The PDK used here is ASAP7 with modified .lib files: the timing, capacitance and power values were changed, while the .lef, .gds and wire RC files are unchanged. All results below are for the modified .lib, and differ from what the original PDK gives.

===== config.mk =====
export PLATFORM = asap7
export DESIGN_NAME = victim_evict_initiator
export DESIGN_NICKNAME = d
export VERILOG_FILES = /design/src/rtl/victim_evict_initiator_pkg.sv /design/src/rtl/victim_evict_initiator_evict_fifo.sv /design/src/rtl/victim_evict_initiator.sv
export SDC_FILE = /design/constraint.sdc
export NUM_CORES = 1
export LEC_CHECK = 0
export BC_NLDM_LIB_FILES = /design/modified/asap7sc7p5t_AO_RVT_FF_nldm_211120.lib /design/modified/asap7sc7p5t_INVBUF_RVT_FF_nldm_220122.lib /design/modified/asap7sc7p5t_OA_RVT_FF_nldm_211120.lib /design/modified/asap7sc7p5t_SIMPLE_RVT_FF_nldm_211120.lib /design/modified/asap7sc7p5t_SEQ_RVT_FF_nldm_220123.lib
export BUFFER_PORTS_ARGS = -buffer_cell BUFx2_ASAP7_75t_R
export CAP_MARGIN = 15
export CORE_MARGIN = 1.2
export CORE_UTILIZATION = 62
export CORNER = BC
export CTS_BUF_LIST = BUFx8_ASAP7_75t_R
export CTS_CLUSTER_DIAMETER = 25
export CTS_CLUSTER_SIZE = 12
export DETAILED_ROUTE_END_ITERATION = 12
export PLACE_DENSITY_LB_ADDON = 0.15
export SLEW_MARGIN = 5
export SYNTH_ARGS = -nofsm -noshare
export SYNTH_HDL_FRONTEND = slang
export SYNTH_SLANG_ARGS = --single-unit

===== constraint.sdc =====
# times in ps, capacitances in fF
create_clock -name clk -period 810 [get_ports clk]
set_input_delay 0 -clock clk [delete_from_list [all_inputs] [get_ports clk]]
set_output_delay 0 -clock clk [all_outputs]
set_load 1 [all_outputs]

===== src/rtl/victim_evict_initiator_pkg.sv =====
`default_nettype none
// ============================================================================
// Module  : victim_evict_initiator_pkg
// Purpose : Shared types for the victim-cache eviction initiator.
// Revision: 1.0
// ============================================================================
package victim_evict_initiator_pkg;

    typedef logic [15:0]  lc3b_word;
    typedef logic [127:0] cache_line;
    typedef logic [11:0]  victim_tag;

    typedef struct packed {
        victim_tag tag;
        cache_line line;
    } evict_entry_t;

    typedef enum logic [1:0] {
        IDLE  = 2'd0,
        WRITE = 2'd1,
        READ  = 2'd2
    } evict_state_t;

    function automatic victim_tag tag_of(input lc3b_word addr);
        return addr[15:4];
    endfunction

endpackage
`default_nettype wire


===== src/rtl/victim_evict_initiator_evict_fifo.sv =====
`default_nettype none
// ============================================================================
// Module  : evict_fifo
// Purpose : Eviction line buffer with head access and youngest-entry tag lookup.
// Revision: 1.0
// ============================================================================
module evict_fifo
    import victim_evict_initiator_pkg::*;
#(
    parameter int DEPTH = 2
) (
    input  logic         clk,
    input  logic         reset,
    input  logic         push_i,
    input  evict_entry_t push_entry_i,
    input  logic         pop_i,
    input  victim_tag    lookup_tag_i,
    output logic         full_o,
    output logic         empty_o,
    output evict_entry_t head_o,
    output logic         match_o,
    output cache_line    match_line_o
);

    localparam int c_ptr_w = $clog2(DEPTH);

    evict_entry_t         mem_q [DEPTH];
    logic [c_ptr_w-1:0]   wr_ptr_q;
    logic [c_ptr_w-1:0]   rd_ptr_q;
    logic [c_ptr_w:0]     count_q;
    logic                 w_push;
    logic                 w_pop;
    logic [c_ptr_w-1:0]   w_idx;

    assign full_o  = (int'(count_q) == DEPTH);
    assign empty_o = (count_q == '0);
    assign head_o  = mem_q[rd_ptr_q];

    // Full is judged before any same-cycle pop, so a push never races the head.
    assign w_push = push_i && !full_o;
    assign w_pop  = pop_i && !empty_o;

    always_ff @(posedge clk) begin
        if (reset) begin
            wr_ptr_q <= '0;
            rd_ptr_q <= '0;
            count_q  <= '0;
        end else begin
            if (w_push) begin
                wr_ptr_q <= wr_ptr_q + 1'b1;
            end
            if (w_pop) begin
                rd_ptr_q <= rd_ptr_q + 1'b1;
            end
            case ({w_push, w_pop})
                2'b10:   count_q <= count_q + 1'b1;
                2'b01:   count_q <= count_q - 1'b1;
                default: count_q <= count_q;
            endcase
        end
    end

    always_ff @(posedge clk) begin
        if (w_push) begin
            mem_q[wr_ptr_q] <= push_entry_i;
        end
    end

    // Walk oldest to youngest so the last hit (youngest) wins.
    always_comb begin
        match_o      = 1'b0;
        match_line_o = '0;
        w_idx        = rd_ptr_q;
        for (int i = 0; i < DEPTH; i++) begin
            w_idx = rd_ptr_q + c_ptr_w'(i);
            if ((i < int'(count_q)) && (mem_q[w_idx].tag == lookup_tag_i)) begin
                match_o      = 1'b1;
                match_line_o = mem_q[w_idx].line;
            end
        end
    end

endmodule
`default_nettype wire


===== src/rtl/victim_evict_initiator.sv =====
`default_nettype none
// ============================================================================
// Module  : victim_evict_initiator
// Purpose : Drains evicted L1 lines to the victim cache and passes L1 misses
//           through; define VICTIM_EVICT_FWD_EN to answer buffered hits locally.
// Revision: 1.0
// ============================================================================
module victim_evict_initiator
    import victim_evict_initiator_pkg::*;
#(
    parameter int DEPTH = 2
) (
    input  logic         clk,
    input  logic         reset,
    input  logic         evict_valid,
    input  logic [15:0]  evict_address,
    input  logic [127:0] evict_line,
    output logic         evict_ready,
    input  logic         l1_read,
    input  logic [15:0]  l1_address,
    output logic [127:0] l1_rdata,
    output logic         l1_resp,
    output logic [15:0]  mem_address,
    output logic [127:0] mem_wdata,
    output logic         mem_read,
    output logic         mem_write,
    input  logic [127:0] mem_rdata,
    input  logic         mem_resp
);

    evict_state_t  state_q, state_d;
    logic          mem_read_q, mem_read_d;
    logic          mem_write_q, mem_write_d;
    lc3b_word      mem_address_q, mem_address_d;
    cache_line     mem_wdata_q, mem_wdata_d;
    logic          l1_resp_q, l1_resp_d;
    cache_line     l1_rdata_q, l1_rdata_d;

    logic          w_full;
    logic          w_empty;
    logic          w_push;
    logic          w_pop;
    evict_entry_t  w_push_entry;
    evict_entry_t  w_head;
    logic          w_match;
    cache_line     w_match_line;
    logic          w_read_req;
    logic          w_fwd_hit;
    logic          w_pass_read;

    assign evict_ready  = !w_full;
    assign w_push       = evict_valid && evict_ready;
    assign w_pop        = (state_q == WRITE) && mem_resp;
    assign w_push_entry = '{tag: tag_of(evict_address), line: evict_line};

    evict_fifo #(
        .DEPTH (DEPTH)
    ) u_fifo (
        .clk          (clk),
        .reset        (reset),
        .push_i       (w_push),
        .push_entry_i (w_push_entry),
        .pop_i        (w_pop),
        .lookup_tag_i (tag_of(l1_address)),
        .full_o       (w_full),
        .empty_o      (w_empty),
        .head_o       (w_head),
        .match_o      (w_match),
        .match_line_o (w_match_line)
    );

    // The request answered last cycle is still asserted; ignore it for one cycle.
    assign w_read_req  = l1_read && !l1_resp_q;
    assign w_pass_read = w_read_req && !w_match;

`ifdef VICTIM_EVICT_FWD_EN
    assign w_fwd_hit = w_read_req && w_match;
    logic w_unused_addr_bits;
    assign w_unused_addr_bits = ^evict_address[3:0];
`else
    // Without forwarding a matching read drains the FIFO until the match clears.
    assign w_fwd_hit = 1'b0;
    logic w_unused_addr_bits;
    assign w_unused_addr_bits = ^{evict_address[3:0], w_match_line};
`endif

    always_ff @(posedge clk) begin
        if (reset) begin
            state_q       <= IDLE;
            mem_read_q    <= 1'b0;
            mem_write_q   <= 1'b0;
            mem_address_q <= '0;
            mem_wdata_q   <= '0;
            l1_resp_q     <= 1'b0;
            l1_rdata_q    <= '0;
        end else begin
            state_q       <= state_d;
            mem_read_q    <= mem_read_d;
            mem_write_q   <= mem_write_d;
            mem_address_q <= mem_address_d;
            mem_wdata_q   <= mem_wdata_d;
            l1_resp_q     <= l1_resp_d;
            l1_rdata_q    <= l1_rdata_d;
        end
    end

    always_comb begin
        state_d = state_q;
        case (state_q)
            IDLE: begin
                if (!l1_resp_q) begin
                    if (w_fwd_hit) begin
                        state_d = IDLE;
                    end else if (w_pass_read) begin
                        state_d = READ;
                    end else if (!w_empty) begin
                        state_d = WRITE;
                    end
                end
            end
            WRITE:   if (mem_resp) state_d = IDLE;
            READ:    if (mem_resp) state_d = IDLE;
            default: state_d = IDLE;
        endcase
    end

    always_comb begin
        mem_read_d    = mem_read_q;
        mem_write_d   = mem_write_q;
        mem_address_d = mem_address_q;
        mem_wdata_d   = mem_wdata_q;
        l1_resp_d     = 1'b0;
        l1_rdata_d    = l1_rdata_q;
        case (state_q)
            IDLE: begin
                if (!l1_resp_q) begin
                    if (w_fwd_hit) begin
                        l1_resp_d  = 1'b1;
                        l1_rdata_d = w_match_line;
                    end else if (w_pass_read) begin
                        mem_read_d    = 1'b1;
                        mem_address_d = l1_address;
                    end else if (!w_empty) begin
                        mem_write_d   = 1'b1;
                        mem_address_d = {w_head.tag, 4'h0};
                        mem_wdata_d   = w_head.line;
                    end
                end
            end
            WRITE: begin
                if (mem_resp) begin
                    mem_write_d = 1'b0;
                end
            end
            READ: begin
                if (mem_resp) begin
                    mem_read_d = 1'b0;
                    l1_resp_d  = 1'b1;
                    l1_rdata_d = mem_rdata;
                end
            end
            default: begin
                mem_read_d  = 1'b0;
                mem_write_d = 1'b0;
            end
        endcase
    end

    assign mem_read    = mem_read_q;
    assign mem_write   = mem_write_q;
    assign mem_address = mem_address_q;
    assign mem_wdata   = mem_wdata_q;
    assign l1_resp     = l1_resp_q;
    assign l1_rdata    = l1_rdata_q;

endmodule
`default_nettype wire


===== asap7_excerpts/config.mk =====
# Some lines of asap7/config.mk
# A value set with ?= is a default, which the design's own settings replace.
export DONT_USE_CELLS          = *x1p*_ASAP7* *xp*_ASAP7*
export DONT_USE_CELLS          += SDF* ICG*
export PLACE_DENSITY ?= 0.60
export MIN_ROUTING_LAYER       ?= M2
export MIN_CLK_ROUTING_LAYER   ?= M4
export MAX_ROUTING_LAYER       ?= M7

===== asap7_excerpts/tech.lef =====
# Some lines of asap7/lef/asap7_tech_1x_201209.lef
LAYER M1
  TYPE ROUTING ;
  DIRECTION VERTICAL ;
  PITCH 0.036 ;
  WIDTH 0.018 ;
END M1
LAYER M2
  TYPE ROUTING ;
  DIRECTION HORIZONTAL ;
  WIDTH 0.018 ;
  PITCH 0.045 0.036 ;
END M2
LAYER M3
  TYPE ROUTING ;
  DIRECTION VERTICAL ;
  PITCH 0.036 ;
  WIDTH 0.018 ;
END M3
LAYER M4
  TYPE ROUTING ;
  DIRECTION HORIZONTAL ;
  PITCH 0.048 ;
  WIDTH 0.024 ;
END M4
LAYER M5
  TYPE ROUTING ;
  DIRECTION VERTICAL ;
  PITCH 0.048 ;
  WIDTH 0.024 ;
END M5
LAYER M6
  TYPE ROUTING ;
  DIRECTION HORIZONTAL ;
  PITCH 0.064 ;
  WIDTH 0.032 ;
END M6
LAYER M7
  TYPE ROUTING ;
  DIRECTION VERTICAL ;
  PITCH 0.064 ;
  WIDTH 0.032 ;
  TYPE ROUTING ;
  DIRECTION VERTICAL ;
END M7
# Some lines of asap7/lef/asap7sc7p5t_28_R_1x_220121a.lef
SITE asap7sc7p5t
  CLASS CORE ;
  SIZE 0.054 BY 0.270 ;
END asap7sc7p5t

===== asap7_excerpts/setRC.tcl =====
# Some lines of asap7/setRC.tcl
# kohm/um and fF/um, for estimates until the routed wires are extracted.
set_layer_rc -layer M2 -resistance 4.62311E-02 -capacitance 1.84542E-01
set_layer_rc -layer M3 -resistance 3.63251E-02 -capacitance 1.53955E-01
set_layer_rc -layer M4 -resistance 2.03083E-02 -capacitance 1.89434E-01
set_layer_rc -layer M5 -resistance 1.93005E-02 -capacitance 1.71593E-01
set_layer_rc -layer M6 -resistance 1.18619E-02 -capacitance 1.76146E-01
set_layer_rc -layer M7 -resistance 1.25311E-02 -capacitance 1.47030E-01
set_wire_rc -signal -resistance 3.23151E-02 -capacitance 1.73323E-01
set_wire_rc -clock -resistance 5.13971E-02 -capacitance 1.44549E-01

===== asap7_excerpts/modified/cells.lib =====
/* modified .lib: these are not the original PDK's values */
/* Excerpt of the modified library that the flow read. Cells: for some kinds of gate, the type with
   the most total area after synthesis (run 1). It also covers part of the worst setup path after
   synthesis (run 1). Delay tables are given for some arcs of that path, cut to the rows and columns
   near its slews and loads. The other tables are samples, cut to their first index points. Units
   and nominal conditions, the same in each file, are given once. Everything else is left out. */
/* /design/modified/asap7sc7p5t_AO_RVT_FF_nldm_211120.lib (modified) */
library (asap7sc7p5t_AO_RVT_FF_nldm_211120) {
  delay_model : table_lookup;
  capacitive_load_unit (1,ff);
  leakage_power_unit : "1pW";
  time_unit : "1ps";
  voltage_unit : "1V";
  nom_voltage : 0.77;
  lu_table_template (delay_template_7x7_x1) {
    variable_1 : input_net_transition;
    variable_2 : total_output_net_capacitance;
  }
  power_lut_template (power_template_7x7_x1) {
    variable_1 : input_transition_time;
    variable_2 : total_output_net_capacitance;
  }
  cell (AO21x1_ASAP7_75t_R) {
    area : 0.08748;
    leakage_power () {
      value : 143.526;
    }
    pin (Y) {
      direction : output;
      function : "(A1 * A2) + (B)";
      max_capacitance : 46.08;
      timing () {
        related_pin : "A2";
        timing_sense : positive_unate;
        timing_type : combinational;
        cell_rise (delay_template_7x7_x1) {
          index_1 ("5, 10, 20, 40");
          index_2 ("1.44, 2.88");
          values ( \
            "12.0219, 15.3568", \
            "13.153, 16.4913", \
            "14.9782, 18.34", \
            "17.1808, 20.5927" \
          );
        }
      }
      internal_power () {
        related_pin : "B";
        when : "(!A1 * !A2)";
        rise_power (power_template_7x7_x1) {
          index_1 ("5, 10");
          index_2 ("0.72, 1.44, 2.88");
          values ( \
            "0.118335, 0.123902, 0.12873", \
            "0.112653, 0.117234, 0.122231" \
          );
        }
      }
    }
    pin (A1) {
      direction : input;
      capacitance : 0.502206;
    }
    pin (A2) {
      direction : input;
      capacitance : 0.51368;
    }
    pin (B) {
      direction : input;
      capacitance : 0.513915;
    }
  }
}
/* /design/modified/asap7sc7p5t_INVBUF_RVT_FF_nldm_220122.lib (modified) */
library (asap7sc7p5t_INVBUF_RVT_FF_nldm_211120) {
  lu_table_template (delay_template_7x7_x1) {
    variable_1 : input_net_transition;
    variable_2 : total_output_net_capacitance;
  }
  cell (BUFx2_ASAP7_75t_R) {
    area : 0.0729;
    leakage_power () {
      value : 251.368;
    }
    pin (Y) {
      direction : output;
      function : "A";
      max_capacitance : 92.16;
      timing () {
        related_pin : "A";
        timing_sense : positive_unate;
        timing_type : combinational;
        cell_rise (delay_template_7x7_x1) {
          index_1 ("5, 10, 20, 40, 80");
          index_2 ("1.44, 2.88, 5.76, 11.52, 23.04");
          values ( \
            "12.5763, 14.8429, 18.862, 26.4668, 41.4166", \
            "14.0875, 16.3483, 20.3698, 27.9732, 42.9189", \
            "16.7655, 19.0122, 23.0235, 30.6259, 45.5822", \
            "20.4013, 22.7203, 26.7449, 34.4198, 49.3826", \
            "25.0918, 27.5395, 31.6581, 39.2761, 54.33" \
          );
        }
      }
    }
    pin (A) {
      direction : input;
      capacitance : 0.611665;
    }
  }
  cell (INVx1_ASAP7_75t_R) {
    area : 0.04374;
    leakage_power () {
      value : 52.8382;
    }
    pin (Y) {
      direction : output;
      function : "!A";
      max_capacitance : 46.08;
      timing () {
        related_pin : "A";
        timing_sense : negative_unate;
        timing_type : combinational;
        cell_rise (delay_template_7x7_x1) {
          index_1 ("20, 40");
          index_2 ("0.72, 1.44, 2.88");
          values ( \
            "9.38125, 12.479, 17.3602", \
            "12.5092, 16.6171, 23.156" \
          );
        }
      }
    }
    pin (A) {
      direction : input;
      capacitance : 0.635856;
    }
  }
}
/* /design/modified/asap7sc7p5t_OA_RVT_FF_nldm_211120.lib (modified) */
library (asap7sc7p5t_OA_RVT_FF_nldm_211120) {
  lu_table_template (delay_template_7x7_x1) {
    variable_1 : input_net_transition;
    variable_2 : total_output_net_capacitance;
  }
  power_lut_template (power_template_7x7_x1) {
    variable_1 : input_transition_time;
    variable_2 : total_output_net_capacitance;
  }
  cell (OA211x2_ASAP7_75t_R) {
    area : 0.11664;
    leakage_power () {
      value : 225.233;
    }
    pin (Y) {
      direction : output;
      function : "(A1 * B * C) + (A2 * B * C)";
      max_capacitance : 92.16;
      internal_power () {
        related_pin : "C";
        when : "(!A1 * A2 * B)";
        rise_power (power_template_7x7_x1) {
          index_1 ("5, 10, 20");
          index_2 ("1.44, 2.88, 5.76");
          values ( \
            "0.273314, 0.280459, 0.291456", \
            "0.27078, 0.277683, 0.288775", \
            "0.267634, 0.273466, 0.276867" \
          );
        }
      }
    }
    pin (A1) {
      direction : input;
      capacitance : 0.438344;
    }
    pin (A2) {
      direction : input;
      capacitance : 0.462039;
    }
    pin (B) {
      direction : input;
      capacitance : 0.353984;
    }
    pin (C) {
      direction : input;
      capacitance : 0.362281;
    }
  }
  cell (OA31x2_ASAP7_75t_R) {
    area : 0.2187;
    pin (Y) {
      direction : output;
      function : "(A1 * B1) + (A2 * B1) + (A3 * B1)";
      max_capacitance : 92.16;
      timing () {
        related_pin : "A1";
        timing_sense : positive_unate;
        timing_type : combinational;
        cell_rise (delay_template_7x7_x1) {
          index_1 ("20, 40");
          index_2 ("1.44, 2.88");
          values ( \
            "19.0011, 21.0915", \
            "23.1444, 25.1853" \
          );
        }
      }
    }
    pin (A1) {
      direction : input;
      capacitance : 0.791256;
    }
    pin (A2) {
      direction : input;
      capacitance : 0.794744;
    }
    pin (A3) {
      direction : input;
      capacitance : 0.938539;
    }
    pin (B1) {
      direction : input;
      capacitance : 0.450493;
    }
  }
}
/* /design/modified/asap7sc7p5t_SIMPLE_RVT_FF_nldm_211120.lib (modified) */
library (asap7sc7p5t_SIMPLE_RVT_FF_nldm_250407) {
  lu_table_template (delay_template_7x7) {
    variable_1 : input_net_transition;
    variable_2 : total_output_net_capacitance;
  }
  cell (AND2x2_ASAP7_75t_R) {
    area : 0.08748;
    cell_leakage_power : 176.382;
    leakage_power () {
      value : 176.382;
    }
    pin (Y) {
      direction : output;
      function : "(A * B)";
      max_capacitance : 92.16;
    }
    pin (A) {
      direction : input;
      capacitance : 0.559872;
    }
    pin (B) {
      direction : input;
      capacitance : 0.571241;
    }
  }
  cell (AND5x1_ASAP7_75t_R) {
    area : 0.11664;
    pin (Y) {
      direction : output;
      function : "(A * B * C * D * E)";
      max_capacitance : 368.64;
      timing () {
        related_pin : "B";
        timing_sense : positive_unate;
        timing_type : combinational;
        cell_rise (delay_template_7x7) {
          index_1 ("5, 10");
          index_2 ("5.76, 11.52, 23.04");
          values ( \
            "46.5772, 64.906, 99.9439", \
            "47.7013, 66.0105, 101.04" \
          );
        }
      }
    }
    pin (A) {
      direction : input;
      capacitance : 0.560123;
    }
    pin (B) {
      direction : input;
      capacitance : 0.515829;
    }
    pin (C) {
      direction : input;
      capacitance : 0.51443;
    }
    pin (D) {
      direction : input;
      capacitance : 0.514111;
    }
    pin (E) {
      direction : input;
      capacitance : 0.554801;
    }
  }
  cell (NAND2x1_ASAP7_75t_R) {
    area : 0.08748;
    cell_leakage_power : 164.301;
    leakage_power () {
      value : 164.301;
    }
    pin (Y) {
      direction : output;
      function : "(!A) + (!B)";
      max_capacitance : 46.08;
      timing () {
        related_pin : "A";
        timing_sense : negative_unate;
        timing_type : combinational;
        cell_rise (delay_template_7x7) {
          index_1 ("5, 10");
          index_2 ("0.72, 1.44");
          values ( \
            "7.21209, 9.0742", \
            "8.7364, 10.6096" \
          );
        }
      }
    }
    pin (A) {
      direction : input;
      capacitance : 0.992662;
    }
    pin (B) {
      direction : input;
      capacitance : 0.994106;
    }
  }
  cell (NOR2x1_ASAP7_75t_R) {
    area : 0.08748;
    cell_leakage_power : 71.103;
    leakage_power () {
      value : 71.103;
    }
    pin (Y) {
      direction : output;
      function : "(!A * !B)";
      max_capacitance : 46.08;
      timing () {
        related_pin : "A";
        timing_sense : negative_unate;
        timing_type : combinational;
        cell_rise (delay_template_7x7) {
          index_1 ("5, 10");
          index_2 ("0.72, 1.44, 2.88");
          values ( \
            "4.94239, 6.31843, 9.00979", \
            "5.83015, 7.25011, 9.95494" \
          );
        }
      }
    }
    pin (A) {
      direction : input;
      capacitance : 1.02407;
    }
    pin (B) {
      direction : input;
      capacitance : 1.03794;
    }
  }
  cell (OR4x1_ASAP7_75t_R) {
    area : 0.10206;
    cell_leakage_power : 202.139;
    leakage_power () {
      value : 202.139;
    }
    pin (Y) {
      direction : output;
      function : "(A) + (B) + (C) + (D)";
      max_capacitance : 46.08;
      timing () {
        related_pin : "A";
        timing_sense : positive_unate;
        timing_type : combinational;
        cell_rise (delay_template_7x7) {
          index_1 ("5, 10");
          index_2 ("0.72, 1.44, 2.88");
          values ( \
            "7.14906, 8.62515, 11.3934", \
            "8.17054, 9.6484, 12.4248" \
          );
        }
      }
    }
    pin (A) {
      direction : input;
      capacitance : 0.617514;
    }
    pin (B) {
      direction : input;
      capacitance : 0.576826;
    }
    pin (C) {
      direction : input;
      capacitance : 0.575594;
    }
    pin (D) {
      direction : input;
      capacitance : 0.592616;
    }
  }
  cell (XNOR2x2_ASAP7_75t_R) {
    area : 0.16038;
    cell_leakage_power : 401.349;
    leakage_power () {
      value : 401.349;
    }
    pin (Y) {
      direction : output;
      function : "(A * B) + (!A * !B)";
      max_capacitance : 92.16;
    }
    pin (A) {
      direction : input;
      capacitance : 0.974016;
    }
    pin (B) {
      direction : input;
      capacitance : 0.912906;
    }
  }
  cell (XOR2x2_ASAP7_75t_R) {
    area : 0.16038;
    pin (Y) {
      direction : output;
      function : "(A * !B) + (!A * B)";
      max_capacitance : 92.16;
      timing () {
        related_pin : "B";
        timing_sense : non_unate;
        timing_type : combinational;
        cell_rise (delay_template_7x7) {
          index_1 ("10, 20");
          index_2 ("1.44, 2.88");
          values ( \
            "30.7244, 33.9015", \
            "34.3063, 37.4806" \
          );
        }
      }
    }
    pin (A) {
      direction : input;
      capacitance : 0.896243;
    }
    pin (B) {
      direction : input;
      capacitance : 0.973566;
    }
  }
}
/* /design/modified/asap7sc7p5t_SEQ_RVT_FF_nldm_220123.lib (modified) */
library (asap7sc7p5t_SEQ_RVT_FF_nldm_220123) {
  lu_table_template (delay_template_7x7) {
    variable_1 : input_net_transition;
    variable_2 : total_output_net_capacitance;
  }
  power_lut_template (passive_power_template_7x1) {
    variable_1 : input_transition_time;
  }
  cell (DFFHQNx1_ASAP7_75t_R) {
    area : 0.2916;
    leakage_power () {
      value : 387.294;
    }
    pin (QN) {
      direction : output;
      function : "IQN";
      max_capacitance : 46.08;
      timing () {
        related_pin : "CLK";
        timing_sense : non_unate;
        timing_type : rising_edge;
        cell_fall (delay_template_7x7) {
          index_1 ("5, 10");
          index_2 ("1.44, 2.88, 5.76, 11.52");
          values ( \
            "37.2206, 43.2281, 52.4425, 67.8112", \
            "38.8098, 44.8188, 54.0322, 69.3856" \
          );
        }
      }
    }
    pin (CLK) {
      direction : input;
      capacitance : 0.563771;
      internal_power () {
        when : "(!D * !QN)";
        fall_power (passive_power_template_7x1) {
          index_1 ("5, 10");
          values ( \
            "0.642345, 0.63716" \
          );
        }
      }
    }
    pin (D) {
      direction : input;
      capacitance : 0.671058;
    }
    ff (IQN,IQNN) {
      clocked_on : "CLK";
      next_state : "!D";
    }
  }
}

The following results are with the modified .lib, not the original.
Use of the excerpt's cells after synthesis (run 1) --
Instances and area:
- DFFHQNx1 | count 562, area 163.879 um2
- OA211x2 | count 387, area 45.140 um2
- AO21x1 | count 450, area 39.366 um2
- NOR2x1 | count 411, area 35.954 um2
- BUFx2 | count 350, area 25.515 um2
- NAND2x1 | count 290, area 25.369 um2
- INVx1 | count 416, area 18.196 um2
- XNOR2x2 | count 18, area 2.887 um2
- AND2x2 | count 27, area 2.362 um2
- XOR2x2 | count 10, area 1.604 um2
- OR4x1 | count 15, area 1.531 um2
- OA31x2 | count 2, area 0.437 um2
- AND5x1 | count 2, area 0.233 um2
- types not in the excerpt (21) | count 92, area 11.474 um2
- total | count 3032, area 373.948 um2

Worst setup path after synthesis (run 1), arc by arc --
OpenSTA, ideal clock, no wires.
Start of the path: path type register to register, clock arrival at the launching flip-flop 0.0 ps
Arc by arc:
- DFFHQNx1 | arc CLK -> QN, edges rise -> fall, slew at the input 0.0 ps, load capacitance 4.80 fF, cell delay 47.8 ps
- INVx1 | arc A -> Y, edges fall -> rise, slew at the input 35.1 ps, load capacitance 1.64 fF, cell delay 16.4 ps
- BUFx2 | arc A -> Y, edges rise -> rise, slew at the input 20.0 ps, load capacitance 5.14 fF, cell delay 22.2 ps
- AO21x1 | arc A2 -> Y, edges rise -> rise, slew at the input 18.0 ps, load capacitance 2.88 fF, cell delay 18.0 ps
- XOR2x2 | arc B -> Y, edges rise -> rise, slew at the input 16.6 ps, load capacitance 0.52 fF, cell delay 31.0 ps
- AND5x1 | arc B -> Y, edges rise -> rise, slew at the input 7.8 ps, load capacitance 0.93 fF, cell delay 31.8 ps
- AO31x2 | arc A3 -> Y, edges rise -> rise, slew at the input 15.5 ps, load capacitance 3.67 fF, cell delay 17.3 ps
- BUFx2 | arc A -> Y, edges rise -> rise, slew at the input 13.3 ps, load capacitance 6.28 fF, cell delay 21.9 ps
- OA31x2 | arc A1 -> Y, edges rise -> rise, slew at the input 21.1 ps, load capacitance 1.68 fF, cell delay 19.6 ps
- AO32x1 | arc A3 -> Y, edges rise -> rise, slew at the input 8.0 ps, load capacitance 0.61 fF, cell delay 14.1 ps
- BUFx2 | arc A -> Y, edges rise -> rise, slew at the input 7.8 ps, load capacitance 0.67 fF, cell delay 12.2 ps
At the end point: data arrival time 252.3 ps, required time 794.5 ps, slack 542.2 ps

The following results are with the modified .lib, not the original.
==> results.md, run 1 <==
* Share of post-route cells with drive strength above 1 at 54.7%
* Ranking of synthesized cells by instance count: 562 x DFFHQNx1_ASAP7_75t_R, 450 x AO21x1_ASAP7_75t_R, 416 x INVx1_ASAP7_75t_R, 411 x NOR2x1_ASAP7_75t_R, 387 x OA211x2_ASAP7_75t_R
* Clk Latency, worst-skew pair at around 70 ps
* Synth async-reset ratio at 0%
* Critical path data arrival time at 564 ps
* Worst-path clk slew at 15 ps
* Ports at 569
* Main synth FF type: DFFHQNx1_ASAP7_75t_R
* Horiz. Die Dim at approximately 27 µm
* Vias in the first global route at ~28,000
* Routed WL at 12.5 mm
* Number of storage elements in the synthesis netlist at ~560
* Area growth from synthesis to final layout at 38.6%
* Setup repair after global routing missed its margin: false
* Type of element launching the critical path: register
* Overall Global Routing Usage at approximately 15%
* Number of distinct library cells after synthesis at 34
* Number of hold-slack violations in the final timing report at 62
* Cell accounting for the most synthesized area: DFFHQNx1_ASAP7_75t_R
* Count of mapped cells out of synthesis at between 3,000 and 4,000
* Library cell used as clock root buffer: BUFx8_ASAP7_75t_R
* PnR Total Power at approximately 3.2 mW
* FF-to-FF path depth at 8
* Clock period minus final worst setup slack at about 500 ps
* Slew Limit Headroom at -9.65%
* Cell repeated most along the worst path: AO21x1_ASAP7_75t_R
* Violations in the final reports: hold timing, slew limit
* Number of warnings printed during yosys synthesis at 1
* Total congestion overflow at 0
* Status: finished with violations
* Slowest stage delay, CP at a little over 90 ps
* Maximum number of pins on one net before global-route repair at between 100 and 150
* Post-synthesis area per instance at about 0.12 µm²
* # rows at 90
* Critical path depth at 8
* First-pass detailed-route iteration total at 4
* GPL Wtd Cong at approximately 0.60
* CTS resizes at 0
* Wire length on M3 at ~6.2 mm
* Bufs on Longest Clock Path at 3
* Top fanout value on the critical path at 74
* Cell with the most instances after synthesis: DFFHQNx1_ASAP7_75t_R
* Dominant delay contributor by cell family on the critical path: buffers and inverters
* DRC violations left at 0
* Total count of max-transition violations in the final report at 127
* Number of clock buffers inserted by TritonCTS at 52
* Worst slack, placed at 328 ps
* Sequential cell area fraction in the yosys report at a little over two fifths
* Starting density of the core at between 60% and 70%
* Final core utilization at between 80% and 90%
* Clk_skew at roughly 5.9 ps
* Final number of setup-violating endpoints at 0
* Area of the die at about 730 µm²
* Worst path required time at 870 ps
* Ant diodes at 0
* Cell area power density at roughly 6000 nW/µm²
* Filler cells at 1,686
* DRT M2 WL at roughly 3.6 mm
* Hold path cells at 5
* Port Buffers at between 500 and 600
* Post-synth net total at 3,325
* Worst hold slack after final layout at -19.1 ps
* CTS sink count at 562
* Initial detailed-routing violation count at about 1,000
* Wire length per cell at around 2.5 µm
* Sum of negative setup slack at 0 ps
* Detailed-route vias per instance at 7.32
* Maximum clock frequency at between 1500 and 2000 MHz
* Number of buffers added for setup after CTS at 0
* Routed M4 length at about 2.1 mm
* Slowest stage cell on the critical path: DFFHQNx3_ASAP7_75t_R
* Class of the most critical setup path: reg -> reg
* First-pass GRT wire length at ~15 mm
* H-tree levels at 2
* TritonCTS clock tree: done
* Cell-by-cell trace of the critical path: INVx1 -> AO21x1 -> XOR2x2 -> AND5x1 -> AO31x2 -> BUFx3 -> OA211x2 -> AO21x1
* Area inside the core boundary at between 500 and 600 µm²
* Synthesized cell area at around 370 µm²
* Hold/Removal Path Class: in -> reg
* Layout net count at slightly above 5,000
* CP Capture Type: register
* Reported max-cap violation count at 0
* Critical path buffer and inverter count at 2
* Worst IR drop on VDD at between 2000 and 2500 µV
* Most area-consuming cells after synthesis: DFFHQNx1_ASAP7_75t_R 44%, OA211x2_ASAP7_75t_R 12%, AO21x1_ASAP7_75t_R 11%
* DR vias at about 37,000
* Proportion of netlist area held by the largest area contributor at approximately 44%
* Worst path setup slack after routing at ~300 ps
* Half-perimeter wire length of the detailed placement result at 5.55 mm
* Reported leakage power at 778 nW
* Actual transition at the worst max-transition pin at about 350 ps
* Number of antenna-violating nets in the routed design at 0
* Final period utilization at ~62%
* Chip height at ~27 µm
==> stage by stage <==
step / cells / instance area (µm²) / hold WS (ps)
after floorplan: 3032 / 374 / 1.05
after global placement: 3424 / 395 / 11.5
after detailed placement: 3425 / 395 / 11.8
after CTS: 4193 / 457 / -59.6
after global routing: 5035 / 518 / -23.0
final: 5035 / 518 / -19.1
==> worst reg2reg max path, stage delays in order, from the launching register on <==
cell and delay (ps):
DFFHQNx3_ASAP7_75t_R 92, INVx1_ASAP7_75t_R 90, AO21x1_ASAP7_75t_R 25, XOR2x2_ASAP7_75t_R 33, AND5x1_ASAP7_75t_R 36, AO31x2_ASAP7_75t_R 55
BUFx3_ASAP7_75t_R 96, OA211x2_ASAP7_75t_R 56, AO21x1_ASAP7_75t_R 11
==> power breakdown <==
part	leakage [nW]	switching (mW)	total [mW]	internal (mW)
Combinational	523	0.365	1.04	0.670
Sequential	231	0.133	1.29	1.16
Clock	24.2	0.377	0.833	0.456
==> area by class of cell <==
class,count,area (µm²),area share [%]
Clock inverter,13,0.642,0.124
Tap cell,180,5.25,1.01
Clock buffer,54,9.45,1.82
Sequential cell,562,164,31.6
Inverter,417,18.3,3.53
Timing Repair Buffer,2122,156,30.0
Multi-Input combinational cell,1687,165,31.8
==> final timing paths <==
| path | endpoint | slack (ps) | startpoint |
|---|---|---|---|
| hold / removal | l1_rdata[40] | -19 | mem_rdata[40] |
| setup reg to reg | mem_wdata[14] | 307 | register |
| hold reg to reg | u_fifo.mem_q[1][89] | 45 | u_fifo.mem_q[1][89] |
| setup / recovery | mem_wdata[14] | 307 | register |
==> timing repair <==
action	CTS	global route
hold buffers	701	841
hold endpoints to repair	461	270
setup endpoints to repair	0	0
==> flip-flops by register name (all words and copies together) (netlist names), named ones only <==
signal           cells
u_fifo.mem_q       280
l1_rdata           128
mem_wdata          128
mem_address         16
state_q              2
u_fifo.count_q       2
l1_resp              1
mem_read             1
mem_write            1
u_fifo.rd_ptr_q      1
u_fifo.wr_ptr_q      1
==> logic make-up (layout without fill, tap and decap cells) <==
family,count (synthesis),after routing,share of synthesized area (%)
AO/OA/AOI/OAI,876,876,24.3
XOR/XNOR,28,28,1.20
buffers and inverters,783,2606,12.1
flip-flops,562,562,43.8
AND/OR/NAND/NOR,783,783,18.5
==> layout by cell type, fill, tap and decap left out, types with 2 or more instances in the layout <==
master	synthesis	final
BUFx6f_ASAP7_75t_R	2	5
OR5x1_ASAP7_75t_R	2	2
XNOR2x2_ASAP7_75t_R	18	18
OR4x1_ASAP7_75t_R	15	15
BUFx2_ASAP7_75t_R	350	2105
OA22x2_ASAP7_75t_R	2	2
INVx1_ASAP7_75t_R	416	426
OA31x2_ASAP7_75t_R	2	2
AND2x2_ASAP7_75t_R	27	27
AND4x1_ASAP7_75t_R	17	17
INVx2_ASAP7_75t_R	1	2
AND5x1_ASAP7_75t_R	2	2
NAND2x1_ASAP7_75t_R	290	290
OA211x2_ASAP7_75t_R	387	387
AOI21x1_ASAP7_75t_R	5	5
DFFHQNx1_ASAP7_75t_R	562	561
AO21x1_ASAP7_75t_R	450	449
BUFx8_ASAP7_75t_R	0	54
AND3x4_ASAP7_75t_R	0	2
AO31x2_ASAP7_75t_R	13	13
OR2x2_ASAP7_75t_R	3	3
OA21x2_ASAP7_75t_R	7	7
NOR2x1_ASAP7_75t_R	411	411
AO32x1_ASAP7_75t_R	4	4
OAI22x1_ASAP7_75t_R	3	3
OR3x1_ASAP7_75t_R	7	6
XOR2x2_ASAP7_75t_R	10	10
AND3x1_ASAP7_75t_R	5	2
BUFx3_ASAP7_75t_R	13	10
BUFx16f_ASAP7_75t_R	0	2
NOR3x1_ASAP7_75t_R	2	2
==> metal layers <==
metal,share of wire [%],vias to the layer above,global-route usage [%]
M7,0,-,0
M6,0.032,0,0
M5,5.0,4,4.44
M4,16,657,5.85
M3,50,4222,31.2
M2,29,18700,32.4
M1,-,13300,-
(Power assumes the default switching activity.)
==> inputs of run 2 (changes only) <==
--- a/config.mk
+++ b/config.mk
@@ -9,7 +9,7 @@
 export BUFFER_PORTS_ARGS = -buffer_cell BUFx2_ASAP7_75t_R
 export CAP_MARGIN = 15
 export CORE_MARGIN = 1.2
-export CORE_UTILIZATION = 62
+export CORE_UTILIZATION = 52
 export CORNER = BC
 export CTS_BUF_LIST = BUFx8_ASAP7_75t_R
 export CTS_CLUSTER_DIAMETER = 25
==> constraint.sdc (replaced) <==
# times in ps, capacitances in fF
create_clock -name clk -period 420 [get_ports clk]
set_input_delay 0 -clock clk [delete_from_list [all_inputs] [get_ports clk]]
set_output_delay 0 -clock clk [all_outputs]
set_load 1 [all_outputs]
The following results are with the modified .lib, not the original.
==> run 2 against run 1 <==
Net effect: the flow finishes with violations (hold timing, setup timing); clock skew is 0.90 ps lower; sequential cell count stayed put; design area rose by 1.4%; global-route usage down 2.2 points; register-to-register slack worse by 310 ps; core utilization is 13 points lower; critical path type unchanged.
==> results.md, run 2 (synthesized netlist as in run 1, its figures left out) <==
* Status: finished with violations
* Violations in the final reports: hold timing, setup timing
* Total count of max-transition violations in the final report at 0
* Reported leakage power at just under 800 nW
* Final non-filler cell area at roughly 530 µm²
* Number of hold-slack violations in the final timing report at 53
* Overall Global Routing Usage at between 10 and 15%
* CTS resizes at 0
* Hold/Removal Path Class: in -> reg
* Area inside the core boundary at a little over 700 µm²
* Library cell used as clock root buffer: BUFx8_ASAP7_75t_R
* Worst hold slack after final layout at -18.9 ps
* Number of clock buffers inserted by TritonCTS at 52
* DR vias at roughly 35,000
* Number of antenna-violating nets in the routed design at 0
* Worst path required time at between 400 and 500 ps
* First-pass GRT wire length at between 10 and 15 mm
* Wire length per cell at between 2 and 2.5 µm
* CTS Hold Buffers Added at about 720
* First-pass detailed-route iteration total at 4
* TritonCTS clock tree: done
* Class of the most critical setup path: reg -> reg
* DRC violations left at 0
* GPL Wtd Cong at 0.562
* Type of element launching the critical path: register
* Ports at roughly 570
* Final period utilization at 101%
* Detailed-route vias per instance at between 6 and 7
* Final core utilization at about 74%
* Max FFs per register at 280
* Area growth from synthesis to final layout at 40.5%
* Layout net count at a little over 5,000
* Ant diodes at 0
* Worst-path clk slew at around 15 ps
* Cell area power density at 11,500 nW/µm²
* Initial detailed-routing violation count at between 600 and 700
* Horiz. Die Dim at slightly below 30 µm
* Maximum number of pins on one net before global-route repair at roughly 140
* Clock period minus final worst setup slack at between 400 and 500 ps
* PnR Total Power at around 6 mW
* Vias in the first global route at approximately 28,000
* Number of buffers added for setup after CTS at 0
* Actual transition at the worst max-transition pin at 260 ps
* Worst IR drop on VDD at between 6000 and 7000 µV
* Hold path cells at 5
* Total congestion overflow at 0
* Slew Limit Headroom at 18.7%
* Area of the die at 854 µm²
* R2R Setup Slk at -5 ps
* Worst path setup slack after routing at -4.58 ps
* Share of post-route cells with drive strength above 1 at 55.3%
* Chip height at 29.2 µm
* H-tree levels at 2
* Standard cell area after detailed placement at approximately 400 µm²
* # rows at 98
* Port Buffers at ~560
* Top fanout value on the critical path at slightly above 90
* Most common library cell in the layout ignoring fill and taps: BUFx2_ASAP7_75t_R
* Commonest non-fill, non-tap cells in the layout: 2,141 x BUFx2_ASAP7_75t_R, 561 x DFFHQNx1_ASAP7_75t_R, 449 x AO21x1_ASAP7_75t_R, 424 x INVx1_ASAP7_75t_R, 411 x NOR2x1_ASAP7_75t_R
* Half-perimeter wire length of the detailed placement result at around 5.8 mm
* Reported max-cap violation count at 0
* Worst Hold Launch: mem_rdata[122]
* Register bank with the most flops: u_fifo.mem_q
* Critical path data arrival time at just under 500 ps
* CTS sink count at approximately 560
* Endpoint of the worst hold path: l1_rdata[122]
* Clk_skew at between 5 and 6 ps
* Clk Latency, worst-skew pair at between 60 and 70 ps
* Setup repair after global routing missed its margin: false
* Bufs on Longest Clock Path at 3
* Maximum clock frequency at between 2000 and 2500 MHz
* Starting density of the core at between 50% and 60%
* CP Capture Type: register
* Routed WL at between 10 and 15 mm
* Reg-to-reg critical path endpoint: mem_wdata[18]
* FF-to-FF path depth at 7
* Final number of setup-violating endpoints at 8
-- run 2: cell types whose count changed in the layout (fill, tap and decap cells not counted), sizes merged --
| cell | change |
|---|---|
| INV | -2 |
| BUF | +55 |
-- run 2: area by class of cell --
class / instances / area (µm²)
inverters: 417 / 18.3
well taps: 246 / 7.17
repair buffers: 2177 / 161
multi-input cells: 1687 / 165
clock inverters: 11 / 0.554
clock buffers: 54 / 9.45
flip-flops and latches: 562 / 164
fillers: 2926 / 182
-- run 2: worst max-delay path by stage --
| stage | endpoint | slack [ps] | cells after the start |
|---|---|---|---|
| CTS | mem_address[0] | 84 | 9 |
| detailed placement | mem_wdata[78] | 90 | 8 |
| global placement | mem_wdata[13] | 92 | 5 |
| finish | mem_wdata[18] | -5 | 7 |
| floorplan | mem_address[0] | 152 | 10 |
| global route | mem_wdata[17] | 13 | 7 |
-- run 2: report_power, final --
| part | leakage [nW] | switching (mW) | total [mW] | internal (mW) |
|---|---|---|---|---|
| sequential | 231 | 0.242 | 2.47 | 2.23 |
| combinational | 538 | 0.673 | 1.97 | 1.29 |
| clock | 24.2 | 0.708 | 1.59 | 0.877 |
-- run 2: worst max-delay path, stage by stage (launching register included) --
cell	delay (ps)
DFFHQNx3_ASAP7_75t_R	67
BUFx6f_ASAP7_75t_R	24
BUFx16f_ASAP7_75t_R	30
BUFx6f_ASAP7_75t_R	38
BUFx16f_ASAP7_75t_R	33
OA211x2_ASAP7_75t_R	46
OA211x2_ASAP7_75t_R	20
AO21x1_ASAP7_75t_R	13
-- run 2: through the flow --
step / setup WS (ps) / TNS, ps / cells
3_3_place_gp: 92.3 / 0 / 3509
2_1_floorplan: 152 / 0 / 3032
3_5_place_dp: 90.1 / 0 / 3509
4_1_cts: 84.1 / 0 / 4292
5_1_grt: 12.5 / 0 / 5154
6_report: -4.58 / -25.1 / 5154
-- run 2: layer usage --
metal / track usage (%) / wire, µm
M7: 0 / 0
M6: 0 / 0
M5: 3.28 / 433
M4: 4.58 / 1560
M3: 26.2 / 5660
M2: 29.0 / 3780
==> inputs of run 3 (changes only) <==
--- a/config.mk
+++ b/config.mk
@@ -9,9 +9,8 @@
 export BUFFER_PORTS_ARGS = -buffer_cell BUFx2_ASAP7_75t_R
 export CAP_MARGIN = 15
 export CORE_MARGIN = 1.2
-export CORE_UTILIZATION = 52
+export CORE_UTILIZATION = 51
 export CORNER = BC
-export CTS_BUF_LIST = BUFx8_ASAP7_75t_R
 export CTS_CLUSTER_DIAMETER = 25
 export CTS_CLUSTER_SIZE = 12
 export DETAILED_ROUTE_END_ITERATION = 12
The following results are with the modified .lib, not the original.
==> run 3 against run 2 <==
Net effect: the flow finishes with violations (hold timing); hold slack got worse by 8.0 ps; via count fell by 1.2%; total power rose by 18%; cell count barely moved; maximum frequency rose by 18%; combinational power rose by 2%; setup slack improved by 66 ps; non-clock buffer count did not move; largest power group is now clock.
==> results.md, run 3 (synthesized netlist as in run 1, its figures left out) <==
* Area inside the core boundary at slightly above 700 µm²
* Sw power at 1.76 mW
* FF-to-FF path depth at 8
* Net Sw Frac at about 25%
* CTS sink count at 562
* Max FFs per register at 280
* Horiz. Die Dim at about 29 µm
* Final period utilization at 85.4%
* Reg-to-reg critical path endpoint: mem_wdata[83]
* Share of post-route cells with drive strength above 1 at between 50 and 60%
* Cell-by-cell trace of the critical path: INVx1 -> AO21x1 -> XNOR2x2 -> OR5x1 -> OA31x2 -> AO21x2 -> BUFx3 -> AO21x1
* Share of power burned in the clock network at 36.5%
* Register bank with the most flops: u_fifo.mem_q
* Port Buffers at between 500 and 600
* Worst slack, placed at 75.7 ps
* GPL Wtd Cong at roughly 0.57
* Type of element launching the critical path: register
* Number of clock buffers inserted by TritonCTS at 52
* Worst path setup slack after routing at just over 60 ps
* Total congestion overflow at 0
* Hold/Removal Path Class: in -> reg
* Gate power share at 28.4%
* Detailed-route vias per instance at between 6 and 7
* Cell repeated most along the worst path: AO21x1_ASAP7_75t_R
* Maximum clock frequency at 2790 MHz
* Class of the most critical setup path: reg -> reg
* Critical path buffer and inverter count at 2
* TritonCTS clock tree: done
* Worst IR drop on VDD at 9080 µV
* Reported leakage power at between 800 and 900 nW
* Worst path required time at between 400 and 500 ps
* Worst-path clk slew at 11 ps
* Layout net count at 5,190
* CP Capture Type: register
* Bufs on Longest Clock Path at 3
* Half-perimeter wire length of the detailed placement result at slightly below 6 mm
* Library cell used as clock root buffer: BUFx8_ASAP7_75t_R
* Worst hold slack after final layout at -26.9 ps
* Sequential share of power at approximately a third
* CTS resizes at 0
* Slowest stage cell on the critical path: DFFHQNx3_ASAP7_75t_R
* DRC violations left at 0
* First-pass detailed-route iteration total at 4
* Overall Global Routing Usage at around an eighth
* Top fanout value on the critical path at 48
* Actual transition at the worst max-transition pin at between 200 and 300 ps
* Hold path cells at 5
* Area growth from synthesis to final layout at 42.4%
* Commonest non-fill, non-tap cells in the layout: 2,151 x BUFx2_ASAP7_75t_R, 561 x DFFHQNx1_ASAP7_75t_R, 449 x AO21x1_ASAP7_75t_R, 415 x INVx1_ASAP7_75t_R, 411 x NOR2x1_ASAP7_75t_R
* DR vias at roughly 35,000
* Initial detailed-routing violation count at 786
* Dominant delay contributor by cell family on the critical path: compound AO/OA/AOI/OAI gates
* Clk Latency, worst-skew pair at roughly 81 ps
* Sum of negative setup slack at 0 ps
* Ant diodes at 0
* Status: finished with violations
* Violations in the final reports: hold timing
* Ports at between 500 and 600
* Clock period minus final worst setup slack at ~360 ps
* Chip height at ~29 µm
* Cell area power density at ~13,000 nW/µm²
* Number of buffers added for setup after CTS at 0
* Slew Limit Headroom at a little over an eighth
* Worst Hold Launch: mem_rdata[34]
* Number of hold-slack violations in the final timing report at 104
* Vias in the first global route at 28,000
* Critical path data arrival time at between 400 and 500 ps
* Area of the die at slightly below 900 µm²
* # rows at 99
* Clk_skew at between 10 and 15 ps
* Routed WL at 11.3 mm
* H-tree levels at 2
* Wire length per cell at approximately 2.2 µm
* R2R Setup Slk at 61 ps
* Maximum number of pins on one net before global-route repair at between 100 and 150
* Setup repair after global routing missed its margin: false
* Starting density of the core at 51.8%
* First-pass GRT wire length at ~14 mm
* Number of antenna-violating nets in the routed design at 0
* Pint at about 5.3 mW
* Endpoint of the worst hold path: l1_rdata[34]
* CTS Hold Buffers Added at about 720
* Final number of setup-violating endpoints at 0
* Slowest stage delay, CP at 65 ps
* Most common library cell in the layout ignoring fill and taps: BUFx2_ASAP7_75t_R
* Reported max-cap violation count at 0
* Total count of max-transition violations in the final report at 0
==> run 3: tightest hold or removal path: stages <==
cell and delay, ps:
BUFx2_ASAP7_75t_R 10, BUFx2_ASAP7_75t_R 12, BUFx2_ASAP7_75t_R 12, OA211x2_ASAP7_75t_R 15, BUFx2_ASAP7_75t_R 12
==> run 3: how the worst max path moves through the flow <==
stage | slack (ps) | cells past startpoint | endpoint | from
floorplan | 152 | 10 | mem_address[0] | register
global placement | 76 | 8 | mem_wdata[80] | register
detailed placement | 76 | 8 | mem_wdata[81] | register
CTS | 71 | 8 | mem_wdata[73] | register
global route | 53 | 8 | mem_wdata[70] | register
finish | 61 | 8 | mem_wdata[83] | register
==> run 3: area by class of cell <==
cell class | count | area, µm²
fillers | 2960 | 189
multi-input cells | 1687 | 165
flip-flops and latches | 562 | 164
repair buffers | 2177 | 160
inverters | 417 | 18.3
clock buffers | 64 | 17.4
well taps | 248 | 7.23
clock inverters | 1 | 0.408
==> run 3: per-stage QoR <==
step | area, µm² | total power, mW | cells | hold WS (ps) | util (%)
3_3_place_gp | 400 | 3.80 | 3512 | 11.5 | 55.4
2_1_floorplan | 374 | 3.60 | 3032 | 1.05 | -
3_5_place_dp | 400 | 3.82 | 3512 | 11.8 | 55.4
4_1_cts | 470 | 6.70 | 4294 | -68.1 | 65.1
6_report | 533 | 7.08 | 5156 | -26.9 | 73.8
5_1_grt | 533 | 7.24 | 5156 | -32.6 | 73.8
==> run 3: per-layer routing <==
| metal | vias up | global-route usage (%) | wire [µm] |
|---|---|---|---|
| M7 | - | 0 | 0 |
| M6 | 0 | 0 | 1 |
| M5 | 4 | 3.67 | 433 |
| M4 | 412 | 4.24 | 1540 |
| M3 | 2853 | 25.6 | 5650 |
| M2 | 18000 | 28.2 | 3670 |
| M1 | 13400 | - | - |
==> run 3: power groups by stage <==
stage	Sequential, mW	Clock [mW]	Combinational, mW
3_3_place_gp	2.52	0	1.29
3_5_place_dp	2.52	0	1.30
4_1_cts	2.48	2.58	1.65
2_1_floorplan	2.49	0	1.10
6_report	2.48	2.58	2.01
5_1_grt	2.50	2.66	2.08
